[src/rtl/adsr_env.sv]
// ADSR envelope generator: prescaled tick, gate-edge FSM, saturating 16-bit level.
// Optional ADSR_EXP_DECAY_EN adds level>>6 to the decay/release decrement.
module adsr_env #(
    parameter int TICK_DIV = 256,
    parameter int LVL_W    = 16
) (
    input  logic             clk,
    input  logic             rst,
    input  logic [7:0]       adsr_ai,
    input  logic [7:0]       adsr_di,
    input  logic [7:0]       adsr_s,
    input  logic [7:0]       adsr_ri,
    input  logic             trig,
    input  logic             mute,
    output logic [7:0]       env_out,
    output logic [2:0]       env_state,
    output logic             env_active
);

    typedef enum logic [2:0] {
        S_IDLE    = 3'd0,
        S_ATTACK  = 3'd1,
        S_DECAY   = 3'd2,
        S_SUSTAIN = 3'd3,
        S_RELEASE = 3'd4
    } state_t;

    localparam int CW = (TICK_DIV > 1) ? $clog2(TICK_DIV) : 1;
    localparam logic [CW-1:0] CNT_MAX = CW'(TICK_DIV - 1);
    localparam logic [LVL_W-1:0] LVL_MAX = '1;

    state_t           state_q, state_d;
    logic [CW-1:0]    cnt_q, cnt_d;
    logic [LVL_W-1:0] level_q, level_d;
    logic             gate_q;

    logic             tick, rise, fall;
    logic [LVL_W-1:0] step_a, step_d, step_r, tgt;
    logic [LVL_W:0]   sum_a, dec_d, dec_r;
    logic             atk_hit, dec_hit, rel_hit;

    assign tick  = (cnt_q == CNT_MAX);
    assign cnt_d = tick ? '0 : cnt_q + 1'b1;
    assign rise  = trig & ~gate_q;
    assign fall  = ~trig & gate_q;

    always_comb begin
        step_a = {4'b0, adsr_ai, 4'b0};
        step_d = {4'b0, adsr_di, 4'b0};
        step_r = {4'b0, adsr_ri, 4'b0};
        tgt    = {adsr_s, adsr_s};
        sum_a  = {1'b0, level_q} + {1'b0, step_a};
`ifdef ADSR_EXP_DECAY_EN
        dec_d  = {1'b0, step_d} + {7'b0, level_q[15:6]};
        dec_r  = {1'b0, step_r} + {7'b0, level_q[15:6]};
`else
        dec_d  = {1'b0, step_d};
        dec_r  = {1'b0, step_r};
`endif
        atk_hit = (adsr_ai == 8'd0) || (sum_a >= {1'b0, LVL_MAX});
        // level - dec <= T rewritten as level <= dec + T to avoid underflow
        dec_hit = (adsr_di == 8'd0)
               || ({2'b0, level_q} <= ({1'b0, dec_d} + {2'b0, tgt}));
        rel_hit = (adsr_ri == 8'd0) || ({1'b0, level_q} <= dec_r);
    end

    always_comb begin
        state_d = state_q;
        level_d = level_q;
        if (rise) begin
            state_d = S_ATTACK;
        end else if (fall) begin
            if (state_q == S_ATTACK || state_q == S_DECAY
                || state_q == S_SUSTAIN)
                state_d = S_RELEASE;
        end else if (tick) begin
            unique case (state_q)
                S_ATTACK: begin
                    if (atk_hit) begin
                        level_d = LVL_MAX;
                        state_d = S_DECAY;
                    end else begin
                        level_d = sum_a[LVL_W-1:0];
                    end
                end
                S_DECAY: begin
                    if (dec_hit) begin
                        level_d = tgt;
                        state_d = S_SUSTAIN;
                    end else begin
                        level_d = level_q - dec_d[LVL_W-1:0];
                    end
                end
                S_SUSTAIN: level_d = tgt;
                S_RELEASE: begin
                    if (rel_hit) begin
                        level_d = '0;
                        state_d = S_IDLE;
                    end else begin
                        level_d = level_q - dec_r[LVL_W-1:0];
                    end
                end
                default: level_d = level_q;
            endcase
        end
    end

    always_ff @(posedge clk) begin
        if (rst) begin
            cnt_q      <= '0;
            gate_q     <= 1'b0;
            level_q    <= '0;
            state_q    <= S_IDLE;
            env_out    <= 8'h00;
            env_state  <= 3'd0;
            env_active <= 1'b0;
        end else begin
            cnt_q      <= cnt_d;
            gate_q     <= trig;
            level_q    <= level_d;
            state_q    <= state_d;
            env_out    <= mute ? 8'h00 : level_q[LVL_W-1:LVL_W-8];
            env_state  <= state_d;
            env_active <= (state_d != S_IDLE);
        end
    end

endmodule

[config.mk]
export PLATFORM = asap7
export DESIGN_NAME = adsr_env
export DESIGN_NICKNAME = d
export VERILOG_FILES = /design/src/rtl/adsr_env.sv
export SDC_FILE = /design/constraint.sdc
export NUM_CORES = 1
export LEC_CHECK = 0
export ABC_AREA = 1
export BUFFER_PORTS_ARGS = -buffer_cell BUFx2_ASAP7_75t_R
export CELL_PAD_IN_SITES_DETAIL_PLACEMENT = 0
export CELL_PAD_IN_SITES_GLOBAL_PLACEMENT = 1
export CORE_MARGIN = 2.5
export CORE_UTILIZATION = 51
export CORNER = WC
export DETAILED_ROUTE_END_ITERATION = 10
export PLACE_DENSITY_LB_ADDON = 0.1
export SETUP_SLACK_MARGIN = 10.0
export SYNTH_ARGS = -nofsm -noshare
export SYNTH_HDL_FRONTEND = slang
export SYNTH_SLANG_ARGS = --single-unit
[constraint.sdc]
# times in ps, capacitances in fF
create_clock -name clk -period 1890 [get_ports clk]
set_clock_uncertainty 10 [all_clocks]
set_input_delay 0 -clock clk [delete_from_list [all_inputs] [get_ports clk]]
set_output_delay 0 -clock clk [all_outputs]
set_load 1 [all_outputs]
==> flow_results.xml, run 1 <==
<?xml version="1.0" encoding="UTF-8"?>
<metrics>
  <group name="final_layout">
    <metric name="drive_gt1_share" unit="%">30.07</metric>
    <metric name="finish.net_count" unit="">751</metric>
    <metric name="multiInputGateArea" unit="sq um">53.93</metric>
    <metric name="synthToLayoutAreaGrowth" unit="%">6.930</metric>
    <metric name="insertedDiodeCount" unit="">0</metric>
    <metric name="layout.area.seq" unit="sq um">10.79</metric>
    <metric name="nFillCells" unit="">830</metric>
    <metric name="final_core_utilization" unit="%">56.44</metric>
  </group>
  <group name="synthesis">
    <metric name="syn-mean-instance-area" unit="sq um">0.1101</metric>
    <metric name="synth-async-reset-ratio" unit="%">0</metric>
    <metric name="yosysWarningCount" unit="">1</metric>
    <metric name="yosys.cell_types.count" unit="">43</metric>
    <metric name="seq_area_frac_synth" unit="%">14.82</metric>
    <metric name="synth_seq_cells" unit="">37</metric>
    <metric name="synthesized_area" unit="sq um">72.80</metric>
    <metric name="synth_fp_nets" unit="">707</metric>
    <metric name="dominant_register_cell_in_the_synthesized_netlist" unit="">DFFHQNx1</metric>
    <metric name="post_synth_inst_count" unit="">661</metric>
  </group>
  <group name="detailed_routing">
    <metric name="drtPass1Iterations" unit="">4</metric>
    <metric name="m3_wirelength" unit="um">799</metric>
    <metric name="route.vias.total" unit="">5451</metric>
    <metric name="wl" unit="um">1646</metric>
    <metric name="detail_route.wirelength.m2" unit="um">665</metric>
    <metric name="initialDrtViolationCount" unit="">98</metric>
    <metric name="wl_per_cell" unit="um">2.081</metric>
    <metric name="drt_drc_violations_left" unit="">0</metric>
    <metric name="via_per_inst" unit="">6.891</metric>
    <metric name="postRouteAntennaNets" unit="">0</metric>
    <metric name="dr_wl_m4" unit="um">120</metric>
  </group>
  <group name="sta">
    <metric name="clock.fmax" unit="GHz">1.166</metric>
    <metric name="setup-violations-final" unit="">0</metric>
    <metric name="worstMarginPinSlew" unit="ps">216.0</metric>
    <metric name="grt_setup_unrepaired" unit="">false</metric>
    <metric name="postLayoutSetupSlackWorst" unit="ps">1032</metric>
    <metric name="final_min_period_over_clock_period" unit="%">45.38</metric>
    <metric name="finalSetupTns" unit="ps">0</metric>
    <metric name="timing.final.max_slew_violations" unit="">0</metric>
    <metric name="finalHoldViolCount" unit="">0</metric>
    <metric name="final_critical_period" unit="ps">857.8</metric>
    <metric name="holdWs" unit="ps">3.434</metric>
    <metric name="timing.max_slew.rel_slack" unit="%">32.50</metric>
  </group>
  <group name="critical_path">
    <metric name="critical_path.slowest_cell" unit="">DFFHQNx1</metric>
    <metric name="critical-path-max-stage-delay" unit="ps">133</metric>
    <metric name="critical_path_class" unit="">register to register</metric>
    <metric name="critical-path-top-delay-family" unit="">simple AND/OR/NAND/NOR gates</metric>
    <metric name="worstPathRequired" unit="ps">1948</metric>
    <metric name="path_max_fanout" unit="">6</metric>
    <metric name="buffers_plus_inverters_on_the_worst_setup_path" unit="">3</metric>
    <metric name="worstPathCellList" unit="">INVx1, FAx1, FAx1, INVx1, OR4x1, OR4x1, NOR3x1, AND3x1, NAND2x1, OAI21x1, NOR2x1, NOR2x1, NAND2x1, AOI21x1, OAI21x1, INVx2</metric>
    <metric name="crit_path_start_kind" unit="">register</metric>
    <metric name="crit_end_category" unit="">register</metric>
    <metric name="worst_ep_arrival_time" unit="ps">915</metric>
  </group>
  <group name="power_and_ir_drop">
    <metric name="clkPwrFrac" unit="%">21.8</metric>
    <metric name="share_comb_of_total_power" unit="%">40.2</metric>
    <metric name="internal_power" unit="W">0.00003075</metric>
    <metric name="power.density_cell_area" unit="nW/um^2">632.8</metric>
    <metric name="power.switching" unit="W">0.00001757</metric>
    <metric name="power.sequential.fraction" unit="%">38.0</metric>
    <metric name="ir_worst_vdd" unit="V">0.0003391</metric>
    <metric name="design_power_total" unit="W">0.00004926</metric>
    <metric name="switching_share" unit="%">35.67</metric>
    <metric name="power.leakage" unit="nW">933.9</metric>
  </group>
  <group name="die">
    <metric name="floorplan.die_area" unit="sq um">287.2</metric>
    <metric name="ios" unit="">48</metric>
    <metric name="core_area" unit="sq um">137.9</metric>
    <metric name="start_util" unit="%">52.78</metric>
    <metric name="dieHeight" unit="um">16.95</metric>
    <metric name="die_w" unit="um">16.95</metric>
    <metric name="rows" unit="">43</metric>
  </group>
  <group name="clocking">
    <metric name="clock_tree_from_tritoncts" unit="">done</metric>
    <metric name="cts_setup_buffers" unit="">0</metric>
    <metric name="clock_edge_transition_at_the_registers_on_the_reported_setup_and_hold_paths" unit="ps">36</metric>
    <metric name="clkLatencyLatePin" unit="ps">82</metric>
    <metric name="cts-buffers-inserted" unit="">5</metric>
    <metric name="clkSinkCount" unit="">37</metric>
    <metric name="clk_root_buffer_cell" unit="">BUFx4</metric>
    <metric name="h-tree-depth" unit="">2</metric>
    <metric name="cts_max_path_buffers" unit="">2</metric>
  </group>
  <group name="place">
    <metric name="pre_cts_ws" unit="ps">1019</metric>
    <metric name="port-buffer-count" unit="">47</metric>
    <metric name="gp_congestion" unit="">0.5962</metric>
    <metric name="post-dp-hpwl" unit="um">1426</metric>
  </group>
  <group name="global_routing">
    <metric name="gr-usage-all-layers" unit="%">7.020</metric>
    <metric name="grt_max_degree" unit="">19</metric>
    <metric name="number_of_global_route_vias_before_repair" unit="">5058</metric>
    <metric name="grt_overflow" unit="">0</metric>
    <metric name="first_pass_grt_wire_length" unit="um">2618</metric>
  </group>
  <group name="hold_path">
    <metric name="worstHoldPathType" unit="">primary input to register</metric>
  </group>
  <group name="run">
    <metric name="maxCapViolations" unit="">0</metric>
  </group>
  <group name="run_status">
    <metric name="outcome" unit="">finished, final reports clean</metric>
  </group>
</metrics>
==> metrics by stage <==
step,cells,cell area [sq um]
detailed placement,767,75.92
global route,791,77.84
global placement,767,75.92
finish,791,77.84
CTS,791,77.84
floorplan,661,72.80
==> per-layer routing <==
| metal | global-route usage (%) | share of wire [%] | vias up |
|---|---|---|---|
| M1 | - | - | 2176 |
| M2 | 16.43 | 40 | 3005 |
| M3 | 14.27 | 49 | 227 |
| M4 | 1.401 | 7.3 | 43 |
| M5 | 1.682 | 3.7 | 0 |
| M6 | 0 | 0 | 0 |
| M7 | 0 | 0 | - |
==> tightest hold or removal path: cells and delay by family <==
family	cells	cell delay [ps]
simple gates	1	37
buf+inv	3	71
compound gates	1	12
==> layout make-up <==
class | instances | area share [%]
Inverter | 118 | 6.762
Clock inverter | 1 | 0.1311
Clock buffer | 6 | 0.7492
Tap cell | 86 | 3.222
Timing Repair Buffer | 64 | 5.994
Sequential cell | 37 | 13.86
Multi-Input combinational cell | 479 | 69.28
==> synthesized netlist by cell type, types with 4 or more instances <==
| cell | count | area share [%] |
|---|---|---|
| OR3x1 | 6 | 0.72 |
| AOI21x1 | 45 | 7.2 |
| NAND3x1 | 12 | 2.6 |
| DFFHQNx1 | 37 | 15 |
| XOR2x2 | 41 | 9.0 |
| BUFx6f | 8 | 1.6 |
| BUFx2 | 15 | 1.5 |
| NOR2x2 | 5 | 1.0 |
| AO21x1 | 31 | 3.7 |
| AND3x1 | 29 | 3.5 |
| OR4x1 | 5 | 0.70 |
| NOR2x1 | 59 | 7.1 |
| XNOR2x2 | 13 | 2.9 |
| MAJx2 | 5 | 0.90 |
| INVx1 | 112 | 6.7 |
| AOI22x1 | 4 | 0.80 |
| NAND2x1 | 67 | 8.1 |
| INVx2 | 5 | 0.40 |
| FAx1 | 10 | 2.8 |
| OA21x2 | 31 | 4.3 |
| OAI21x1 | 60 | 9.6 |
| AND2x2 | 23 | 2.8 |
| NAND2x2 | 5 | 1.0 |
==> power groups by stage <==
stage                     registers, W   logic, W  clock network [W]
final                        0.0000187  0.0000198          0.0000107
after global routing         0.0000187  0.0000206          0.0000114
after CTS                    0.0000187  0.0000198          0.0000109
after detailed placement     0.0000195  0.0000193                  0
after global placement       0.0000195  0.0000191                  0
after floorplan              0.0000194  0.0000167                  0
==> logic make-up after synthesis <==
logic type / share of synthesized area (%)
adders and majority gates: 3.705
and+or+nand+nor: 30.56
AOI/OAI and AO/OA: 27.20
xor gates and xnor gates: 12.62
DFF: 14.82
buffers and inverters: 11.10
==> worst paths after layout <==
check	cells past startpoint	slack [ps]	end	from
max reg2reg	16	1032	level_q[2]	level_q[5]
max	16	1032	level_q[2]	level_q[5]
min	5	3	level_q[8]	adsr_s[0]
min reg2reg	2	89	cnt_q[2]	cnt_q[2]
==> state kept, by name, indices dropped and copies added (netlist names) <==
name / count
level_q: 16
cnt_q: 8
env_out: 8
state_q: 3
env_active: 1
gate_q: 1
==> placed cells by master, fill, tap and decap left out, drive strengths merged <==
master and count:
AOI21 45, XNOR2 15, OR2 3, NOR3 3, XOR2 42, BUF 70
NOR2 64, NAND2 72, AND5 1, INV 119, OR5 3, OAI22 1
AND3 29, FA 10, AND2 26, AND4 3, AO22 1, OR3 6
AOI22 4, OR4 5, OAI21 60, MAJ 5, OA22 1, AOI211 1
DFFHQN 37, NAND3 13, OA211 3, AO21 31, OA21 31, AO221 1
==> what timing repair did <==
item                                   CTS  global route
endpoints found under the hold margin   29             0
gates resized for setup                  0             0
hold buffers                            17             0
Note: power is estimated with default switching activity, not from simulation.
==> run 2: changes to the inputs <==
- ABC_AREA: 1 -> 0
- CORE_UTILIZATION: 51 -> 43
- clock period: 1890 -> 758 ps (I/O delays scaled with it)
==> run 2 against run 1 <==
  * The run now ends with setup timing unresolved
  * Synthesized area is 17% lower
  * Count of clock-buffer cells in the layout is 2 higher
  * Sequential power is 150% higher
  * Final area is 10% lower
  * Worst setup slack worse by 1100 ps
==> flow_results.xml, run 2 <==
<?xml version="1.0" encoding="UTF-8"?>
<metrics>
  <group name="run_status">
    <metric name="outcome" unit="">finished, violations left</metric>
    <metric name="failed_checks" unit="">setup timing</metric>
  </group>
  <group name="final_layout">
    <metric name="most_frequent_standard_cell_in_the_layout_excluding_fill_and_tap_cells" unit="">BUFx2</metric>
    <metric name="fin_area" unit="sq um">69.94</metric>
    <metric name="synthToLayoutAreaGrowth" unit="%">15.59</metric>
    <metric name="registers.top_by_ff_count" unit="">level_q</metric>
    <metric name="largest_reg_flops" unit="">16</metric>
    <metric name="finish.net_count" unit="">622</metric>
    <metric name="drive_gt1_share" unit="%">52.69</metric>
    <metric name="layout.cells.most_common_list" unit="">BUFx2 (113), INVx1 (42), DFFHQNx1 (36), XNOR2x2 (32), NAND2x1 (26)</metric>
    <metric name="reg.largest.list" unit="">level_q: 16 flops, cnt_q: 8 flops, env_out: 8 flops</metric>
    <metric name="insertedDiodeCount" unit="">0</metric>
  </group>
  <group name="synthesis">
    <metric name="post_synth_inst_count" unit="">485</metric>
    <metric name="synth_seq_cells" unit="">37</metric>
    <metric name="yosys.cell_types.count" unit="">44</metric>
    <metric name="yosys-top-cells-count" unit="">INVx1 (44), DFFHQNx1 (37), XNOR2x2 (32), NAND2x1 (26), NOR2x1 (26)</metric>
    <metric name="synth_most_common_cell" unit="">INVx1</metric>
    <metric name="yosysWarningCount" unit="">1</metric>
    <metric name="post-synth-top-area-fraction" unit="%">17.83</metric>
    <metric name="dominant_register_cell_in_the_synthesized_netlist" unit="">DFFHQNx1</metric>
    <metric name="synthesized_area" unit="sq um">60.51</metric>
    <metric name="synth_area_leader_cell" unit="">DFFHQNx1</metric>
    <metric name="syn-mean-instance-area" unit="sq um">0.1248</metric>
    <metric name="seq_area_frac_synth" unit="%">17.83</metric>
    <metric name="synth_fp_nets" unit="">531</metric>
    <metric name="synth-async-reset-ratio" unit="%">0</metric>
    <metric name="synth_top_area_cells" unit="">DFFHQNx1 (18%), XNOR2x2 (8.5%), XOR2x2 (5.6%), MAJx2 (5.4%), NAND2x1 (3.8%)</metric>
  </group>
  <group name="place">
    <metric name="placed_area" unit="sq um">66.95</metric>
    <metric name="gp_congestion" unit="">0.5830</metric>
    <metric name="port-buffer-count" unit="">47</metric>
    <metric name="pre_cts_ws" unit="ps">-43.64</metric>
    <metric name="post-dp-hpwl" unit="um">1251</metric>
  </group>
  <group name="critical_path">
    <metric name="reg2reg_depth" unit="">15</metric>
    <metric name="critical-path-max-stage-delay" unit="ps">99</metric>
    <metric name="path_max_fanout" unit="">8</metric>
    <metric name="critical_path_class" unit="">register to register</metric>
    <metric name="critical_path.most_common_cell" unit="">FAx1</metric>
    <metric name="r2r-start" unit="">level_q[4]</metric>
    <metric name="crit_end_category" unit="">register</metric>
    <metric name="worst_ep_arrival_time" unit="ps">840</metric>
    <metric name="crit_path_start_kind" unit="">register</metric>
    <metric name="critical_path.slowest_cell" unit="">DFFHQNx1</metric>
    <metric name="worstPathCellList" unit="">INVx3, AND2x4, FAx1, FAx1, AND2x2, AO221x1, AO21x1, AO31x2, XOR2x2, AND5x2, AO211x2, NOR2x2, OR4x2, NAND2x1, OA211x2</metric>
    <metric name="worstPathRequired" unit="ps">812</metric>
    <metric name="startpoint" unit="">level_q[4]</metric>
  </group>
  <group name="global_routing">
    <metric name="grt_overflow" unit="">0</metric>
    <metric name="number_of_global_route_vias_before_repair" unit="">4506</metric>
    <metric name="first_pass_grt_wire_length" unit="um">2381</metric>
    <metric name="gr-usage-all-layers" unit="%">6.534</metric>
    <metric name="grt_max_degree" unit="">22</metric>
  </group>
  <group name="clocking">
    <metric name="cts_max_path_buffers" unit="">2</metric>
    <metric name="clock_edge_transition_at_the_registers_on_the_reported_setup_and_hold_paths" unit="ps">37</metric>
    <metric name="clkSinkCount" unit="">37</metric>
    <metric name="clkLatencyLatePin" unit="ps">85</metric>
    <metric name="h-tree-depth" unit="">2</metric>
    <metric name="cts-buffers-inserted" unit="">5</metric>
    <metric name="clk_root_buffer_cell" unit="">BUFx4</metric>
    <metric name="clock_tree_from_tritoncts" unit="">done</metric>
  </group>
  <group name="sta">
    <metric name="timing.final.max_slew_violations" unit="">0</metric>
    <metric name="final_min_period_over_clock_period" unit="%">103.7</metric>
    <metric name="worstMarginPinSlew" unit="ps">216.9</metric>
    <metric name="timing.max_slew.rel_slack" unit="%">32.23</metric>
    <metric name="setup-violations-final" unit="">15</metric>
    <metric name="holdWs" unit="ps">8.321</metric>
    <metric name="final_critical_period" unit="ps">786.0</metric>
    <metric name="finalHoldViolCount" unit="">0</metric>
    <metric name="clock.fmax" unit="GHz">1.272</metric>
    <metric name="grt_setup_unrepaired" unit="">true</metric>
    <metric name="postLayoutSetupSlackWorst" unit="ps">-28.04</metric>
  </group>
  <group name="detailed_routing">
    <metric name="wl" unit="um">1541</metric>
    <metric name="wl_per_cell" unit="um">2.324</metric>
    <metric name="postRouteAntennaNets" unit="">0</metric>
    <metric name="drt_drc_violations_left" unit="">0</metric>
    <metric name="drtPass1Iterations" unit="">4</metric>
    <metric name="via_per_inst" unit="">7.268</metric>
    <metric name="initialDrtViolationCount" unit="">109</metric>
    <metric name="detail_route.wirelength.m2" unit="um">613</metric>
    <metric name="m3_wirelength" unit="um">743</metric>
    <metric name="dr_wl_m4" unit="um">132</metric>
    <metric name="route.vias.total" unit="">4819</metric>
  </group>
  <group name="die">
    <metric name="dieHeight" unit="um">16.86</metric>
    <metric name="core_area" unit="sq um">136.7</metric>
    <metric name="die_w" unit="um">16.86</metric>
    <metric name="floorplan.die_area" unit="sq um">284.3</metric>
    <metric name="rows" unit="">43</metric>
    <metric name="start_util" unit="%">44.27</metric>
    <metric name="ios" unit="">48</metric>
  </group>
  <group name="hold_path">
    <metric name="worstHoldPathType" unit="">primary input to register</metric>
    <metric name="holdPathStages" unit="">4</metric>
    <metric name="min_from" unit="">adsr_s[5]</metric>
  </group>
  <group name="power_and_ir_drop">
    <metric name="power.leakage" unit="nW">884.5</metric>
    <metric name="power.density_cell_area" unit="nW/um^2">1690</metric>
    <metric name="ir_worst_vdd" unit="V">0.0006876</metric>
  </group>
  <group name="run">
    <metric name="maxCapViolations" unit="">0</metric>
  </group>
</metrics>
==> run 2: logic make-up (layout without fill, tap and decap cells) <==
family	count (synthesis)	count (layout)	share of synthesized area, %
adder cells (fa/ha/maj)	35	35	8.795
flip-flops	37	37	17.83
AO/OA/AOI/OAI	121	121	25.59
AND/OR/NAND/NOR	156	157	23.81
XOR/XNOR	57	57	15.20
buffers and inverters	79	170	8.771
==> run 2: per-layer routing <==
| metal | global-route usage (%) | vias to the layer above | part of all wire (%) |
|---|---|---|---|
| M4 | 1.924 | 34 | 8.6 |
| M1 | - | 1869 | - |
| M2 | 14.80 | 2660 | 40 |
| M5 | 1.681 | 0 | 3.3 |
| M6 | 0 | 0 | 0 |
| M3 | 13.08 | 256 | 48 |
| M7 | 0 | - | 0 |
==> run 2: per-stage QoR <==
step	power, W	util, %	setup TNS, ps	instances
3_3_place_gp	0.00008300	48.99	-262.5	632
2_1_floorplan	0.00007631	-	-498.5	485
6_report	0.0001182	51.17	-238.9	663
5_1_grt	0.0001218	51.17	-600.0	663
3_5_place_dp	0.00008318	48.99	-383.9	632
4_1_cts	0.0001185	51.00	-235.0	660
==> run 2: where the power goes <==
group	switching [W]	internal, W	total [W]
registers	0.000000654	0.0000460	0.0000467
clock network	0.0000165	0.0000189	0.0000354
logic	0.0000170	0.0000182	0.0000360
==> run 2: path summary, 6_finish.rpt <==
check                    end  slack (ps)
hold / removal    level_q[5]           8
setup reg to reg  level_q[1]         -28
setup / recovery  level_q[1]         -28
hold reg to reg     cnt_q[4]          88
==> run 2: area by class of cell <==
cell class | count | area [sq um]
timing repair buffer | 117 | 8.719
inverter | 45 | 2.027
tap | 86 | 2.508
clock buffer | 8 | 0.9914
sequential | 37 | 10.80
multi-input combinational | 370 | 44.89
fill | 764 | 66.73
==> run 2: worst max-delay path: cells and delay by family, from the launching register on <==
family,cells,cell delay [ps]
fa+ha+maj,2,104
flops,1,99
xor+xnor,1,51
simple gates,6,264
compound gates,5,220
buf+inv,1,16
==> run 2: timing repair <==
action | in CTS | in global routing
hold endpoints to repair | 21 | 0
setup buffers | 4 | 3
cloned | 1 | 0
endpoints found under the setup margin | 17 | 18
pin swaps | 18 | 6
hold buffers | 15 | 0
resized for setup | 7 | 1
==> run 3: changes to the inputs <==
- CELL_PAD_IN_SITES_DETAIL_PLACEMENT: 0 -> 1
- CELL_PAD_IN_SITES_GLOBAL_PLACEMENT: 1 -> 2
- CORE_UTILIZATION: 43 -> 36
==> run 3 against run 2 <==
  * First-iteration DRC count is 4.6% higher
  * Register-to-register slack got worse by 9.6 ps
  * Die area grew 13%
  * Count of clock-buffer cells in the layout did not move
  * Flip-flop and latch count stayed put
  * Clock power shrank 5%
  * Power decreased by 0.41%
  * The flow still finishes with violations (setup timing)
  * Global-route usage decreased by 0.27 points
  * Critical path type unchanged
==> flow_results.xml, run 3 (synthesis gave the netlist of run 2 again) <==
<?xml version="1.0" encoding="UTF-8"?>
<metrics>
  <group name="critical_path">
    <metric name="path_max_fanout" unit="">8</metric>
    <metric name="worstPathCellList" unit="">INVx3, AND2x4, FAx1, BUFx2, BUFx2, INVx1, MAJx2, OA211x2, OA22x2, XOR2x2, AND5x2, AO211x2, NOR2x2, OR4x2, AOI21x1, OA31x2</metric>
    <metric name="critical_path.most_common_cell" unit="">BUFx2</metric>
    <metric name="critical-path-max-stage-delay" unit="ps">103</metric>
    <metric name="crit_end_category" unit="">register</metric>
    <metric name="worst_ep_arrival_time" unit="ps">852</metric>
    <metric name="worstPathRequired" unit="ps">814</metric>
    <metric name="crit_path_start_kind" unit="">register</metric>
    <metric name="critical_path_class" unit="">register to register</metric>
    <metric name="reg2reg_depth" unit="">16</metric>
    <metric name="critical_path.slowest_cell" unit="">DFFHQNx1</metric>
  </group>
  <group name="die">
    <metric name="core_area" unit="sq um">163.8</metric>
    <metric name="start_util" unit="%">36.94</metric>
    <metric name="floorplan.die_area" unit="sq um">322.7</metric>
    <metric name="dieHeight" unit="um">17.96</metric>
    <metric name="rows" unit="">47</metric>
    <metric name="die_w" unit="um">17.96</metric>
    <metric name="ios" unit="">48</metric>
  </group>
  <group name="place">
    <metric name="post-dp-hpwl" unit="um">1386</metric>
    <metric name="placed_area" unit="sq um">67.67</metric>
    <metric name="pre_cts_ws" unit="ps">-50.56</metric>
    <metric name="gp_congestion" unit="">0.5679</metric>
    <metric name="port-buffer-count" unit="">47</metric>
  </group>
  <group name="global_routing">
    <metric name="grt_max_degree" unit="">22</metric>
    <metric name="number_of_global_route_vias_before_repair" unit="">4773</metric>
    <metric name="grt_overflow" unit="">0</metric>
    <metric name="gr-usage-all-layers" unit="%">6.266</metric>
    <metric name="first_pass_grt_wire_length" unit="um">2589</metric>
  </group>
  <group name="final_layout">
    <metric name="largest_reg_flops" unit="">16</metric>
    <metric name="insertedDiodeCount" unit="">0</metric>
    <metric name="fin_area" unit="sq um">70.63</metric>
    <metric name="multiInputGateArea" unit="sq um">44.86</metric>
    <metric name="layout.area.seq" unit="sq um">10.80</metric>
    <metric name="drive_gt1_share" unit="%">53.44</metric>
    <metric name="reg.largest.list" unit="">level_q: 16 flops, cnt_q: 8 flops, env_out: 8 flops</metric>
    <metric name="finish.net_count" unit="">627</metric>
    <metric name="final_core_utilization" unit="%">43.12</metric>
    <metric name="nFillCells" unit="">1104</metric>
    <metric name="synthToLayoutAreaGrowth" unit="%">16.72</metric>
    <metric name="registers.top_by_ff_count" unit="">level_q</metric>
    <metric name="most_frequent_standard_cell_in_the_layout_excluding_fill_and_tap_cells" unit="">BUFx2</metric>
    <metric name="layout.cells.most_common_list" unit="">BUFx2 (114), INVx1 (42), DFFHQNx1 (36), XNOR2x2 (32), NAND2x1 (26)</metric>
  </group>
  <group name="run_status">
    <metric name="outcome" unit="">finished, violations left</metric>
    <metric name="failed_checks" unit="">setup timing</metric>
  </group>
  <group name="clocking">
    <metric name="clkLatencyLatePin" unit="ps">84</metric>
    <metric name="clkSinkCount" unit="">37</metric>
    <metric name="clock_edge_transition_at_the_registers_on_the_reported_setup_and_hold_paths" unit="ps">38</metric>
    <metric name="h-tree-depth" unit="">2</metric>
    <metric name="clk_root_buffer_cell" unit="">BUFx4</metric>
    <metric name="cts-buffers-inserted" unit="">5</metric>
    <metric name="clock_tree_from_tritoncts" unit="">done</metric>
    <metric name="cts_max_path_buffers" unit="">2</metric>
  </group>
  <group name="detailed_routing">
    <metric name="route.vias.total" unit="">4992</metric>
    <metric name="dr_wl_m4" unit="um">105</metric>
    <metric name="wl_per_cell" unit="um">2.476</metric>
    <metric name="initialDrtViolationCount" unit="">114</metric>
    <metric name="wl" unit="um">1674</metric>
    <metric name="postRouteAntennaNets" unit="">0</metric>
    <metric name="drt_drc_violations_left" unit="">0</metric>
    <metric name="detail_route.wirelength.m2" unit="um">675</metric>
    <metric name="drtPass1Iterations" unit="">4</metric>
    <metric name="via_per_inst" unit="">7.385</metric>
    <metric name="routed.top_layer" unit="">M5</metric>
    <metric name="m3_wirelength" unit="um">825</metric>
  </group>
  <group name="sta">
    <metric name="grt_setup_unrepaired" unit="">true</metric>
    <metric name="worstMarginPinSlew" unit="ps">213.3</metric>
    <metric name="timing.max_slew.rel_slack" unit="%">33.34</metric>
    <metric name="timing.final.max_slew_violations" unit="">0</metric>
    <metric name="setup-violations-final" unit="">18</metric>
    <metric name="final_min_period_over_clock_period" unit="%">105.0</metric>
    <metric name="clock.fmax" unit="GHz">1.257</metric>
    <metric name="finalHoldViolCount" unit="">0</metric>
    <metric name="final_critical_period" unit="ps">795.6</metric>
    <metric name="postLayoutSetupSlackWorst" unit="ps">-37.61</metric>
  </group>
  <group name="hold_path">
    <metric name="worstHoldPathType" unit="">primary input to register</metric>
    <metric name="holdPathStages" unit="">5</metric>
  </group>
  <group name="power_and_ir_drop">
    <metric name="power.leakage" unit="nW">896.0</metric>
    <metric name="ir_worst_vdd" unit="V">0.0005272</metric>
    <metric name="power.density_cell_area" unit="nW/um^2">1667</metric>
  </group>
  <group name="run">
    <metric name="maxCapViolations" unit="">0</metric>
  </group>
</metrics>
run 3: stage by stage:
stage	instances	hold WS [ps]	TNS, ps	power [W]
2_1_floorplan	485	0.9526	-498.5	0.00007631
3_3_place_gp	646	34.10	-315.0	0.00008411
3_5_place_dp	646	35.10	-496.5	0.00008443
4_1_cts	675	9.198	-465.8	0.0001182
5_1_grt	676	8.712	-924.6	0.0001215
6_report	676	10.25	-459.3	0.0001177
run 3: final timing paths:
kind | from | end | slack [ps]
setup / recovery | level_q[4] | level_q[3] | -38
hold / removal | rst | level_q[5] | 10
setup reg to reg | level_q[4] | level_q[3] | -38
hold reg to reg | cnt_q[4] | cnt_q[4] | 88
run 3: per-layer routing:
metal | vias up | track usage, %
M5 | 0 | 1.731
M7 | - | 0
M6 | 0 | 0
M4 | 40 | 1.867
M2 | 2867 | 13.76
M1 | 1878 | -
M3 | 207 | 12.86
run 3: repair_timing:
action	in CTS	in global routing
hold buffers	15	0
gates resized for setup	6	6
endpoints found under the hold margin	21	0
pin swaps	14	14
endpoints found under the setup margin	19	20
setup buffers	6	2
cloned	0	0
run 3: final cells by class:
class / count / area share, %
Multi-Input combinational cell: 369 / 63.52
Sequential cell: 37 / 15.30
Tap cell: 94 / 3.881
Clock buffer: 8 / 1.342
Timing Repair Buffer: 123 / 13.09
Inverter: 45 / 2.870
run 3: power breakdown:
group | internal [W] | total (W) | leakage [nW] | switching [W]
sequential | 0.0000460 | 0.0000467 | 95.1 | 0.000000668
combinational | 0.0000189 | 0.0000372 | 785 | 0.0000175
clock | 0.0000174 | 0.0000338 | 16.3 | 0.0000164
run 3: critical path, delay by kind of cell, from the launching register on:
family / cells / cell delay (ps)
and+or+nand+nor: 4 / 194
xor gates and xnor gates: 1 / 54
adders and majority gates: 2 / 101
buffers and inverters: 4 / 101
AOI/OAI and AO/OA: 5 / 212
DFF: 1 / 103
